`src/rtl/exec_stage_pipe.sv`:
```
// exec_stage_pipe: registered LC-3 execute stage with valid/ready handshakes; iterative SLL/SRA via a SHIFT state when EXEC_SHIFT_EN is defined
module exec_stage_pipe #(
  parameter int WIDTH   = 16,
  parameter int SHAMT_W = 4
) (
  input  logic             i_clk,
  input  logic             i_rst_n,
  input  logic             i_flush,
  input  logic             i_in_valid,
  output logic             o_in_ready,
  input  logic [2:0]       i_alu_control,
  input  logic             i_alu_muxa,
  input  logic [2:0]       i_alu_muxb,
  input  logic [WIDTH-1:0] i_pc,
  input  logic [15:0]      i_ir,
  input  logic [WIDTH-1:0] i_rs1_data,
  input  logic [WIDTH-1:0] i_rs2_data,
  output logic             o_out_valid,
  input  logic             i_out_ready,
  output logic [WIDTH-1:0] o_y,
  output logic             o_n,
  output logic             o_z,
  output logic             o_p,
  output logic             o_of,
  output logic             o_busy
);
  localparam int M = WIDTH - 1;
  if (WIDTH < 16 || (1 << SHAMT_W) > WIDTH) begin : g_bad_params
    $error("exec_stage_pipe: WIDTH must be >= 16 and 2**SHAMT_W <= WIDTH");
  end
  logic [WIDTH-1:0] w_a, w_b, w_imm, w_res, w_ld_val;
  logic             w_of, w_slot, w_acc, w_start, w_done, w_ld, w_ld_of, w_idle;
  logic [WIDTH-1:0] r_y;
  logic             r_n, r_z, r_p, r_of, r_out_valid;
  always_comb begin
    w_a = i_alu_muxa ? i_rs1_data : i_pc;
    w_imm = i_alu_muxb[1]
      ? (i_alu_muxb[0] ? {{(WIDTH-11){i_ir[10]}}, i_ir[10:0]} : {{(WIDTH-9){i_ir[8]}}, i_ir[8:0]})
      : (i_alu_muxb[0] ? {{(WIDTH-6){i_ir[5]}}, i_ir[5:0]} : {{(WIDTH-5){i_ir[4]}}, i_ir[4:0]});
    w_b = i_alu_muxb[2] ? w_imm : i_rs2_data;
    w_res = '0;
    case (i_alu_control)
      3'd0: w_res = w_a + w_b;
      3'd1: w_res = w_a & w_b;
      3'd2: w_res = ~w_a;
      3'd3: w_res = w_a;
      3'd4: w_res = w_b;
      3'd5: w_res = w_a - w_b;
`ifdef EXEC_SHIFT_EN
      default: w_res = w_a;
`else
      default: w_res = w_b;
`endif
    endcase
    w_of = (i_alu_control == 3'd0 && w_a[M] == w_b[M] && w_res[M] != w_a[M]) ||
           (i_alu_control == 3'd5 && w_a[M] != w_b[M] && w_res[M] != w_a[M]);
  end
  assign w_slot = !r_out_valid || i_out_ready;
  assign o_in_ready = w_idle && !i_flush && w_slot;
  assign w_acc = i_in_valid && o_in_ready;
`ifdef EXEC_SHIFT_EN
  typedef enum logic {IDLE, SHIFT} state_t;
  state_t             r_state;
  logic [WIDTH-1:0]   r_w, w_sh, w_fin;
  logic [SHAMT_W-1:0] r_cnt;
  logic               r_sra;
  assign w_idle  = r_state == IDLE;
  assign w_start = w_acc && i_alu_control[2:1] == 2'b11 && w_b[SHAMT_W-1:0] != '0;
  assign w_sh    = r_sra ? {r_w[M], r_w[M:1]} : {r_w[M-1:0], 1'b0};
  assign w_fin   = r_cnt == '0 ? r_w : w_sh;
  // The final shift and the result load share one edge, giving k+1 cycles of latency
  assign w_done  = r_state == SHIFT && r_cnt <= SHAMT_W'(1) && w_slot;
  assign o_busy  = r_state == SHIFT;
  always_ff @(posedge i_clk or negedge i_rst_n) begin
    if (!i_rst_n) begin
      r_state <= IDLE;
      r_w <= '0;
      r_cnt <= '0;
      r_sra <= 1'b0;
    end else if (i_flush) begin
      r_state <= IDLE;
    end else if (w_start) begin
      r_state <= SHIFT;
      r_w <= w_a;
      r_cnt <= w_b[SHAMT_W-1:0];
      r_sra <= i_alu_control[0];
    end else if (r_state == SHIFT) begin
      if (w_done) r_state <= IDLE;
      if (r_cnt != '0) begin
        r_w <= w_sh;
        r_cnt <= r_cnt - 1'b1;
      end
    end
  end
  assign w_ld_val = w_done ? w_fin : w_res;
  assign w_ld_of  = !w_done && w_of;
`else
  assign w_idle   = 1'b1;
  assign w_start  = 1'b0;
  assign w_done   = 1'b0;
  assign o_busy   = 1'b0;
  assign w_ld_val = w_res;
  assign w_ld_of  = w_of;
`endif
  assign w_ld = (w_acc && !w_start) || w_done;
  always_ff @(posedge i_clk or negedge i_rst_n) begin
    if (!i_rst_n) begin
      r_y <= '0;
      r_n <= 1'b0;
      r_z <= 1'b0;
      r_p <= 1'b0;
      r_of <= 1'b0;
      r_out_valid <= 1'b0;
    end else if (i_flush) begin
      r_out_valid <= 1'b0;
    end else begin
      if (w_ld) begin
        r_y <= w_ld_val;
        r_n <= w_ld_val[M];
        r_z <= w_ld_val == '0;
        r_p <= !w_ld_val[M] && w_ld_val != '0;
        r_of <= w_ld_of;
      end
      r_out_valid <= w_ld || (r_out_valid && !i_out_ready);
    end
  end
  assign o_y = r_y;
  assign o_n = r_n;
  assign o_z = r_z;
  assign o_p = r_p;
  assign o_of = r_of;
  assign o_out_valid = r_out_valid;
endmodule

```
`config.mk`:
```
export PLATFORM = asap7
export DESIGN_NAME = exec_stage_pipe
export DESIGN_NICKNAME = d
export VERILOG_FILES = /design/src/rtl/exec_stage_pipe.sv
export SDC_FILE = /design/constraint.sdc
export NUM_CORES = 1
export LEC_CHECK = 0
export BUFFER_PORTS_ARGS = -buffer_cell BUFx4_ASAP7_75t_R
export CELL_PAD_IN_SITES_DETAIL_PLACEMENT = 1
export CELL_PAD_IN_SITES_GLOBAL_PLACEMENT = 2
export CORE_MARGIN = 2.5
export CORE_UTILIZATION = 30
export CORNER = BC
export CTS_BUF_LIST = BUFx8_ASAP7_75t_R
export CTS_CLUSTER_DIAMETER = 40
export CTS_CLUSTER_SIZE = 25
export DETAILED_ROUTE_END_ITERATION = 10
export PLACE_DENSITY_LB_ADDON = 0.1
export SYNTH_ARGS = -nofsm -noshare
export SYNTH_HDL_FRONTEND = slang
export SYNTH_SLANG_ARGS = --single-unit
```
`constraint.sdc`:
```
# times in ps, capacitances in fF
create_clock -name i_clk -period 1165 [get_ports i_clk]
set_clock_uncertainty 5 [all_clocks]
set_input_delay 58.25 -clock i_clk [delete_from_list [all_inputs] [get_ports i_clk]]
set_output_delay 58.25 -clock i_clk [all_outputs]
set_load 0.5 [all_outputs]
```
---- After elaboration in Yosys (flattened, before gate mapping) ----
Cells that the tools add are included.
storage, ports and cells
  flip-flop bits (word level) ............. 21
  output and inout port bits .............. 23
  logic and storage cells ................. 44
operators by class
  reductions and logical operators ........ 19
  bitwise logic cells ..................... 3
  equality and inequality tests ........... 7
  add/sub/neg operators ................... 2
  mux-type cells .......................... 7
operator list
  kind                                                                    number
  16-bit two-way mux                                                      5
  16-bit case mux with 5 select lines                                     1
  16-bit adder                                                            1
  16-bit bitwise AND                                                      1
  16-bit zero test                                                        1
  16-bit inverter                                                         1
  16-bit nonzero test                                                     1
  16-bit subtractor                                                       1
  1-bit logical AND                                                       8
  3-bit by 2-bit equality test with 1-bit output (second input constant)  2
  1-bit zero test                                                         4
  3-bit by 1-bit equality test with 1-bit output (second input constant)  1
  3-bit equality test (second input constant)                             1
  3-bit zero test                                                         1
  1-bit logical OR                                                        3
  1-bit != test                                                           2
  2-bit AND reduction                                                     1
  1-bit equality test                                                     1
  1-bit two-way mux                                                       1
  1-bit inverter                                                          1

---- Depth between registers and ports, before layout ----
Gate-level depths: netlist of the first run.
  depth in word-level cells ............... 8
  mapped depth ............................ 18

---- Worst setup path before layout of the first run ----
No wires, ideal clock.
  path kind ............................... input -> register
  from .................................... input port i_alu_control[0]
  to ...................................... register r_z, in the netlist o_z
  setup time .............................. 14.7 ps
  path slack .............................. 695.2 ps
  path buffers ............................ 2
  required time ........................... 1,145.3 ps
  arrival time ............................ 450.1 ps
  cell stages on the path ................. 18
  path through ............................ BUFx2 > INVx2 > OR3x2 > BUFx6f > NAND2x1 > XNOR2x2 > FAx1 > INVx1 > FAx1 > OR3x1 > OA211x2 > AOI21x1 > AO21x1 > AND4x2 > AND5x1 > AND5x2 > AND4x1 > AO22x2
between the ends
  cells in the longest elaborated chain, start to end .. 3
  elaborated cells between the ends (all ways) .. 7
  classes of those cells .................. 4 x eq/ne; 1 x mux; 2 x reduce/logical
ends and longest elaborated chain
  item                                               RTL line  source
  start: declaration                                 11        input logic [2:0] i_alu_control,
  3-bit equality test, or another cell as far along  42        case (i_alu_control)
  16-bit case mux with 5 select lines *              42
  16-bit zero test *                                 120       r_z <= w_ld_val == '0;
  end signal: assignment                             110       r_z <= 1'b0;
  end signal: assignment                             120
  end: declaration                                   34        logic r_n, r_z, r_p, r_of, r_out_valid;
Mark *: on every way between the ends. The rest lies on a longest branch, timed or not.
A chain may end at the register's enable or synchronous reset.

---- Final worst setup path of the first run ----
  from .................................... input port i_alu_control[2]
  to ...................................... register r_z, in the netlist o_z
Same word-level chain as after synthesis.

==> results of run 1 <==
## where the power goes
part           leakage [nW]  switching, mW  internal [mW]
registers              2.30        0.00191         0.0281
logic                  38.5         0.0574         0.0641
clock network         0.609        0.00869         0.0155
total                  41.4         0.0680          0.108
## layout by cell type, fill, tap and decap left out, types with 7 or more instances in the layout
master and n:
AND2x2 52, OAI21x1 15, BUFx4 92, AND3x1 16, DFFASRHQNx1 20, XNOR2x2 19
AO21x1 70, TIEHIx1 20, AOI21x1 26, OA21x2 23, NOR2x1 25, OR2x2 9
MAJx2 7, INVx1 45, AO221x1 11, NAND2x1 18, OR3x1 15, OA211x2 18
## registers in the layout, indices dropped and copies added, names as in the netlist
| name | count |
|---|---|
| o_n | 1 |
| o_p | 1 |
| o_out_valid | 1 |
| o_y | 15 |
| o_z | 1 |
| o_of | 1 |
## kinds of logic after synthesis
group / after synthesis
adder cells (fa/ha/maj): 9
XOR/XNOR: 30
flip-flops: 20
other: 2
buffers and inverters: 73
AND/OR/NAND/NOR: 158
AO/OA/AOI/OAI: 209
## layout make-up
class	count	area, um^2
clock buffer	4	0.700
fill	1199	117
inverter	47	2.08
multi-input combinational	406	45.3
sequential	20	7.58
tap	100	2.92
tie	21	0.919
timing repair buffer	92	9.39
## stage by stage
| step | area (um^2) | setup slack, ps | utilization |
|---|---|---|---|
| after global routing | 68.9 | 635 | 0.371 |
| after global placement | 68.2 | 618 | 0.367 |
| after detailed placement | 68.2 | 616 | 0.367 |
| after CTS | 68.9 | 652 | 0.371 |
| final | 68.9 | 651 | 0.371 |
| after floorplan | 58.4 | 695 | - |
## worst max-delay path by stage
stage | to | slack (ps)
2_1_floorplan | o_z$_DFFE_PN0P_ | 695
3_3_place_gp | o_z$_DFFE_PN0P_ | 618
3_5_place_dp | o_z$_DFFE_PN0P_ | 616
4_1_cts | o_z$_DFFE_PN0P_ | 652
5_1_grt | o_z$_DFFE_PN0P_ | 635
6_report | o_z$_DFFE_PN0P_ | 651
## metal layers
layer | vias to the layer above | wire (um) | part of all wire
M1 | 1965 | - | -
M7 | - | 0 | 0
M3 | 196 | 752 | 0.45
M5 | 0 | 73 | 0.043
M6 | 0 | 0 | 0
M4 | 46 | 139 | 0.082
M2 | 2750 | 720 | 0.43
==> flow_metrics.tcl, run 1 <==
set metrics [dict create \
    status "completed" \
    arrival_ps 530 \
    synth_top_area_frac 0.132 \
    dr_total_vias 4957 \
    cp_top_family "simple AND/OR/NAND/NOR gates" \
    routed_wl_um 1690 \
    slew_headroom 0.584 \
    ys_warn_count 1 \
    cap_viol_max_count 0 \
    drtAntennaViolNets 0 \
    fin_nets 669 \
    drt-initial-drc-count 116 \
    rows 50 \
    yosys_register_bits 20 \
    dr.pass1.iters 4 \
    final-setup-viol-count 0 \
    rr_worst_depth 6 \
    wire_per_inst_um 2.44 \
    clockBufferDepth 2 \
    timing.hold.ws_ps 23.0 \
    powerDensity_nw_per_um2 2550 \
    vdd_drop_max_mv 0.553 \
    ys_types 51 \
    critPathMaxStageDelay_ps 53 \
    gr-usage-m3 0.105 \
    power_leakage_nw 41.4 \
    synth_most_common_cell "AO21x1" \
    ys.flop_type "DFFASRHQNx1" \
    clk_latency_ps 34 \
    post_route_cells_drive_above_1_share 0.439 \
    synth_adder_area_share 0.0230 \
    synth_common_cells "AO21x1 (70), AND2x2 (52), INVx1 (45)" \
    seq_area_frac_synth 0.132 \
    path_buf_inv 3 \
    total_power_mw 0.176 \
    drc 0 \
    synth_top_area_cell "DFFASRHQNx1" \
    crit_chain "BUFx4, INVx1, OR3x2, NAND2x1, XNOR2x2, FAx1, INVx1, FAx1, OR3x1, OA211x2, AOI21x1, AO21x1, AND4x2, AND5x1, AND5x2, AND4x1, AO22x2" \
    top_usage_layer "M2" \
    fin_cells 690 \
    reg2reg_from "o_out_valid$_DFF_PN0_" \
    top_level_ports 99 \
    reg2reg_slack_ps 961 \
    grt_pass1_vias 4843 \
    gr-total-overflow 0 \
    die_y_um 18.9 \
    path_depth 17 \
    grt_setup_unrepaired "no" \
    post_cts_resized 0 \
    fin_crit_sh 0.442 \
    critPathLaunchType "primary input" \
    cp-startpoint "i_alu_control[2]" \
    required_ps 1181 \
    clk_pin_slew_worst_paths_ps 12 \
    die-area_um2 355 \
    synthCells 501 \
    cts.htree.levels 1 \
    grt.total_usage 0.0552 \
    synth_comb_area_leader "compound AO/OA/AOI/OAI gates" \
    worst_r2r_endpoint "o_of$_DFFE_PN0P_" \
    core_um2 186 \
    gp_congestion 0.541 \
    async_reset_ff_frac 1.00 \
    cts_tree "done" \
    viasPerCell 7.18 \
    clock_sinks 20 \
    avgSynthCellArea_um2 0.115 \
    drv_slew 0 \
    cts_setup_buffers 0 \
    hpwlAfterDp_um 1450 \
    grt_max_degree 30 \
    numCtsBuffers 3 \
    start_util 0.310 \
    grt_pass1_wl_um 2600 \
    ctsHoldBuffers 0 \
    synthesis.area_um2 57.6 \
    hold_viol_final 0 \
    hold_path_class "primary input to asynchronous set/reset pin" \
    yosys.area_share.simple 0.257 \
    groute.layer.m4.usage 0.0217 \
    area_growth_pct 19.7 \
    fin_crit_ps 514 \
    root_buffer "BUFx8" \
    endpoint_kind "flop" \
    synth_compound_area_frac 0.423 \
    die_w_um 18.9 \
    netlist_top_cells_area "DFFASRHQNx1 (13%), AO21x1 (11%), AND2x2 (7.9%)" \
    antenna_cells 0 \
    slowest_stage "OR3x2" \
    placedCellCount 686 \
    fin_setup_tns_ps 0 \
    max_freq_mhz 1940 \
    worstMarginPinSlew_ps 133 \
    path_class "primary input to flop" \
    use_m2 0.125 \
    numPortBuffers 92 \
    worstPathMaxFanout 21 \
    yosys.area_share.xor_xnor 0.0849 \
]
Power figures use the tool's default switching activity.
==> run 2, diff against run 1 <==
==> constraint.sdc (replaced) <==
# times in ps, capacitances in fF
create_clock -name i_clk -period 421 [get_ports i_clk]
set_clock_uncertainty 5 [all_clocks]
set_input_delay 21.05 -clock i_clk [delete_from_list [all_inputs] [get_ports i_clk]]
set_output_delay 21.05 -clock i_clk [all_outputs]
set_load 0.5 [all_outputs]
==> run 2 against run 1 <==
  * Hold slack lost 22 ps
  * Die area stayed put
  * Via count rose by 1.1%
  * Critical path depth is the same
  * Largest cell class unchanged
==> flow_metrics.tcl, run 2 (synthesis results as in run 1) <==
set metrics [dict create \
    status "completed" \
    min_to "o_out_valid$_DFF_PN0_" \
    total_power_mw 0.493 \
    gr-total-overflow 0 \
    drt-initial-drc-count 95 \
    numCtsBuffers 3 \
    utilization 0.382 \
    arrival_ps 400 \
    largest_reg_flops 15 \
    mostFrequentLayoutCells "BUFx4 (92), AO21x1 (69), AND2x2 (52), INVx1 (45), AOI21x1 (26)" \
    worst_r2r_endpoint "o_y[10]$_DFFE_PN0P_" \
    fin_crit_ps 385 \
    die-area_um2 355 \
    clk_pin_slew_worst_paths_ps 11 \
    cpMostUsedCell "FAx1" \
    routed_wl_um 1710 \
    drv_slew 0 \
    worstPathMaxFanout 7 \
    fin_nets 691 \
    final-setup-viol-count 0 \
    grt_pass1_wl_um 2670 \
    clock_sinks 20 \
    post_route_cells_drive_above_1_share 0.462 \
    grt_max_degree 28 \
    rr_worst_depth 5 \
    hold_path_class "primary input to flop" \
    max_freq_mhz 2600 \
    post_cts_resized 0 \
    hold_path_depth 3 \
    grt_setup_unrepaired "no" \
    required_ps 437 \
    wire_per_inst_um 2.40 \
    clk_latency_ps 34 \
    dr.pass1.iters 4 \
    nFillCells 1198 \
    area_growth_pct 23.3 \
    reg2reg_from "o_out_valid$_DFF_PN0_" \
    power_leakage_nw 43.1 \
    grt.total_usage 0.0570 \
    vdd_drop_max_mv 1.49 \
    fin_setup_tns_ps 0 \
    worstMarginPinSlew_ps 136 \
    cp_top_family "simple AND/OR/NAND/NOR gates" \
    drc 0 \
    root_buffer "BUFx8" \
    start_util 0.310 \
    worstHoldStart "i_flush" \
    path_class "primary input to flop" \
    slowest_stage "FAx1" \
    antenna_cells 0 \
    hpwlAfterDp_um 1490 \
    rows 50 \
    grt_pass1_vias 4931 \
    hold_viol_final 0 \
    fin_crit_sh 0.913 \
    reg2reg_slack_ps 217 \
    cap_viol_max_count 0 \
    gp_congestion 0.550 \
    die_w_um 18.9 \
    numPortBuffers 92 \
    powerDensity_nw_per_um2 6950 \
    clockBufferDepth 2 \
    cts.htree.levels 1 \
    viasPerCell 7.04 \
    dr_total_vias 5014 \
    endpoint_kind "flop" \
    die_y_um 18.9 \
    path_buf_inv 2 \
    drtAntennaViolNets 0 \
    top_level_ports 99 \
    final_common_cell "BUFx4" \
    cts_tree "done" \
    crit_chain "BUFx4, AND2x2, AO21x2, NAND2x2, XNOR2x2, FAx1, INVx1, FAx1, OR3x1, OA211x2, AOI21x1, AO21x1, AND4x2, AND5x1, AND5x2, AND4x1, AO22x2" \
    core_um2 186 \
    slew_headroom 0.574 \
    critPathMaxStageDelay_ps 44 \
    critPathLaunchType "primary input" \
]
## run 2: worst reg2reg max path: stages, from the launching register on
cell         delay [ps]
DFFASRHQNx1          44
NOR2x1               14
NOR2x1               16
NAND2x1              62
AOI221x1             35
AOI21x1              15
## run 2: layout make-up
| cell class | instances | area (um^2) | share of cell area |
|---|---|---|---|
| clock buffer | 4 | 0.700 | 0.00986 |
| tap | 100 | 2.92 | 0.0411 |
| multi-input combinational | 406 | 45.4 | 0.640 |
| sequential | 20 | 7.58 | 0.107 |
| tie | 21 | 0.919 | 0.0129 |
| inverter | 47 | 2.10 | 0.0296 |
| timing repair buffer | 114 | 11.3 | 0.160 |
## run 2: worst max-delay path by stage
stage                                  to             start  slack [ps]  depth (start not counted)
after detailed placement  o_z$_DFFE_PN0P_     i_alu_muxb[2]        -0.3                         17
after global placement    o_z$_DFFE_PN0P_     i_alu_muxb[2]           4                         17
after global routing      o_z$_DFFE_PN0P_     i_alu_muxb[2]          28                         17
final                     o_z$_DFFE_PN0P_     i_alu_muxb[2]          36                         17
after floorplan           o_z$_DFFE_PN0P_  i_alu_control[0]           2                         18
after CTS                 o_z$_DFFE_PN0P_     i_alu_muxb[2]          36                         17
## run 2: stage by stage
| stage | worst slack, ps | hold slack (ps) | instances | cell area (um^2) |
|---|---|---|---|---|
| CTS | 36.4 | 0.269 | 712 | 70.9 |
| detailed placement | -0.291 | 24.7 | 705 | 70.0 |
| floorplan | 1.57 | -0.853 | 520 | 58.5 |
| global placement | 3.87 | 24.4 | 705 | 70.0 |
| finish | 36.4 | 0.982 | 712 | 70.9 |
| global route | 27.6 | 0.670 | 712 | 70.9 |
## run 2: per-layer routing
layer  up-vias  track usage  routed length, um
M7           -            0                  0
M6           0            0                  0
M1        2007            -                  -
M5           0       0.0171                 69
M2        2756        0.128                715
M3         207        0.107                767
M4          44       0.0253                157
## run 2: timing repair
item                                   4_1_cts  5_1_grt
setup buffers                                0        0
hold buffers                                 3        0
endpoints found under the hold margin       20        0
## run 2: power breakdown
group          internal [mW]  switching [mW]  total (mW)  leakage (nW)
Sequential            0.0779         0.00524      0.0832          2.30
Combinational          0.182           0.161       0.344          40.2
Clock                 0.0429          0.0231      0.0660         0.609
==> run 3, diff against run 2 <==
--- a/config.mk
+++ b/config.mk
@@ -8,7 +8,6 @@
 export BUFFER_PORTS_ARGS = -buffer_cell BUFx4_ASAP7_75t_R
 export CELL_PAD_IN_SITES_DETAIL_PLACEMENT = 1
 export CELL_PAD_IN_SITES_GLOBAL_PLACEMENT = 2
-export CORE_MARGIN = 2.5
 export CORE_UTILIZATION = 30
 export CORNER = BC
 export CTS_BUF_LIST = BUFx8_ASAP7_75t_R
==> run 3 against run 2 <==
  * Sequential share of layout area about the same
  * Non-clock buffer count unchanged
  * Design area about the same
  * Critical path depth unchanged
  * Setup slack got worse by 0.52 ps
  * Largest power group unchanged
  * Clock power about the same
  * Sequential power about the same
  * Fmax decreased by 0.13%
  * Global-route usage increased by 1.8 points
  * Sequential cell count unchanged
  * Critical path type unchanged
==> flow_metrics.tcl, run 3 (synthesis results as in run 1) <==
set metrics [dict create \
    status "completed" \
    cp-startpoint "i_alu_muxb[2]" \
    path_depth 17 \
    drc 0 \
    path_buf_inv 2 \
    gp_congestion 0.545 \
    dr_total_vias 5007 \
    drtAntennaViolNets 0 \
    cpMostUsedCell "FAx1" \
    drt-initial-drc-count 98 \
    mostFrequentLayoutCells "BUFx4 (92), AO21x1 (69), AND2x2 (52), INVx1 (45), AOI21x1 (26)" \
    place_area_um2 70.0 \
    drv_slew 0 \
    clk_latency_ps 34 \
    max_freq_mhz 2600 \
    core_um2 190 \
    die-area_um2 251 \
    wire_per_inst_um 2.15 \
    root_buffer "BUFx8" \
    regArea_um2 7.58 \
    crit_chain "BUFx4, AND2x2, AO21x2, NAND2x2, XNOR2x2, FAx1, INVx1, FAx1, OR3x1, OA211x2, AOI21x1, AO21x1, AND4x2, AND5x1, AND5x2, AND4x1, AO22x2" \
    critPathMaxStageDelay_ps 44 \
    gr-total-overflow 0 \
    p_comb_frac 0.696 \
    p_sw_mw 0.188 \
    p_seq_frac 0.169 \
    cts.htree.levels 1 \
    endpoint_kind "flop" \
    start_util 0.302 \
    hold_viol_final 0 \
    numCtsBuffers 3 \
    final_common_cell "BUFx4" \
    grt.total_usage 0.0748 \
    cp_top_family "simple AND/OR/NAND/NOR gates" \
    top_level_ports 99 \
    powerDensity_nw_per_um2 6920 \
    crit_end "o_z$_DFFE_PN0P_" \
    clk_pin_slew_worst_paths_ps 12 \
    p_int_mw 0.303 \
    routed_wl_um 1540 \
    grt_setup_unrepaired "no" \
    multi_input_area_um2 45.4 \
    dr.pass1.iters 4 \
    hpwlAfterDp_um 1340 \
    rows 51 \
    cap_viol_max_count 0 \
    fin_crit_sh 0.915 \
    grt_max_degree 28 \
    vdd_drop_max_mv 1.70 \
    nFillCells 1205 \
    clockBufferDepth 2 \
    clock_sinks 20 \
    area_growth_pct 23.3 \
    p_clk_frac 0.135 \
    arrival_ps 400 \
    numPortBuffers 92 \
    post_route_cells_drive_above_1_share 0.462 \
    fin_crit_ps 385 \
    power_leakage_nw 43.1 \
    die_w_um 15.9 \
    post_cts_resized 0 \
    reg2reg_from "o_out_valid$_DFF_PN0_" \
    path_class "primary input to flop" \
    fin_nets 691 \
    cts_tree "done" \
    viasPerCell 7.01 \
    slowest_stage "FAx1" \
    largest_reg_flops 15 \
    grt_pass1_vias 4891 \
    worst_r2r_endpoint "o_y[10]$_DFFE_PN0P_" \
    antenna_cells 0 \
    die_y_um 15.9 \
    worstMarginPinSlew_ps 137 \
    worstPathMaxFanout 6 \
    final_area_um2 71.0 \
    slew_headroom 0.573 \
    reg2reg_slack_ps 215 \
    final-setup-viol-count 0 \
    rr_worst_depth 5 \
    fin_setup_tns_ps 0 \
    swShare 0.384 \
    critPathLaunchType "primary input" \
    required_ps 436 \
    hold_path_class "primary input to flop" \
    grt_pass1_wl_um 2440 \
]
-- run 3: cell count changes in the layout (fill, tap and decap cells not counted) --
cell and change:
BUFx2 +1, BUFx3 -1
-- run 3: area by class of cell --
cell class | count | area share
Clock buffer | 4 | 0.00986
Inverter | 47 | 0.0296
Multi-Input combinational cell | 406 | 0.640
Sequential cell | 20 | 0.107
Tap cell | 102 | 0.0419
Tie cell | 21 | 0.0129
Timing Repair Buffer | 114 | 0.159
-- run 3: worst min path at each step --
stage                     from                    end  slack [ps]  cells after the start
floorplan              i_rst_n        o_n$_DFFE_PN0P_        -0.9                      0
global placement       i_rst_n    o_y[13]$_DFFE_PN0P_          24                      1
detailed placement     i_rst_n    o_y[13]$_DFFE_PN0P_          24                      1
CTS                    i_flush  o_out_valid$_DFF_PN0_         0.3                      3
global route        i_in_valid  o_out_valid$_DFF_PN0_           3                      2
finish              i_in_valid  o_out_valid$_DFF_PN0_           3                      2
-- run 3: power groups by stage --
stage / sequential [mW] / clock [mW] / combinational [mW]
4_1_cts: 0.0834 / 0.0673 / 0.345
6_report: 0.0832 / 0.0663 / 0.342
5_1_grt: 0.0839 / 0.0701 / 0.359
3_5_place_dp: 0.0846 / 0 / 0.344
2_1_floorplan: 0.0840 / 0 / 0.265
3_3_place_gp: 0.0844 / 0 / 0.341
-- run 3: through the flow --
stage | setup WS [ps] | total power [mW] | cells | hold WS (ps) | utilization
after global routing | 25.1 | 0.513 | 714 | 2.51 | 0.373
after floorplan | 1.57 | 0.349 | 520 | -0.853 | -
after global placement | 4.75 | 0.425 | 706 | 24.3 | 0.368
final | 35.9 | 0.491 | 714 | 3.05 | 0.373
after CTS | 36.3 | 0.495 | 713 | 0.307 | 0.373
after detailed placement | 0.489 | 0.428 | 706 | 24.3 | 0.368
-- run 3: per-layer routing --
metal / up-vias / wire, um / global-route usage
M3: 186 / 726 / 0.152
M1: 2007 / - / -
M4: 41 / 94 / 0.0148
M7: - / 0 / 0
M6: 0 / 0 / 0
M5: 0 / 44 / 0.0150
M2: 2773 / 669 / 0.179
-- run 3: worst register-to-register path: stages (launching register included) --
cell and delay [ps]:
DFFASRHQNx1 44, NOR2x1 14, NOR2x1 16, NAND2x1 64, AOI221x1 34, AOI21x1 15
-- run 3: repair_timing --
item / in CTS / in global routing
hold buffers: 3 / 1
setup buffers: 0 / 0
endpoints found under the hold margin: 20 / 1
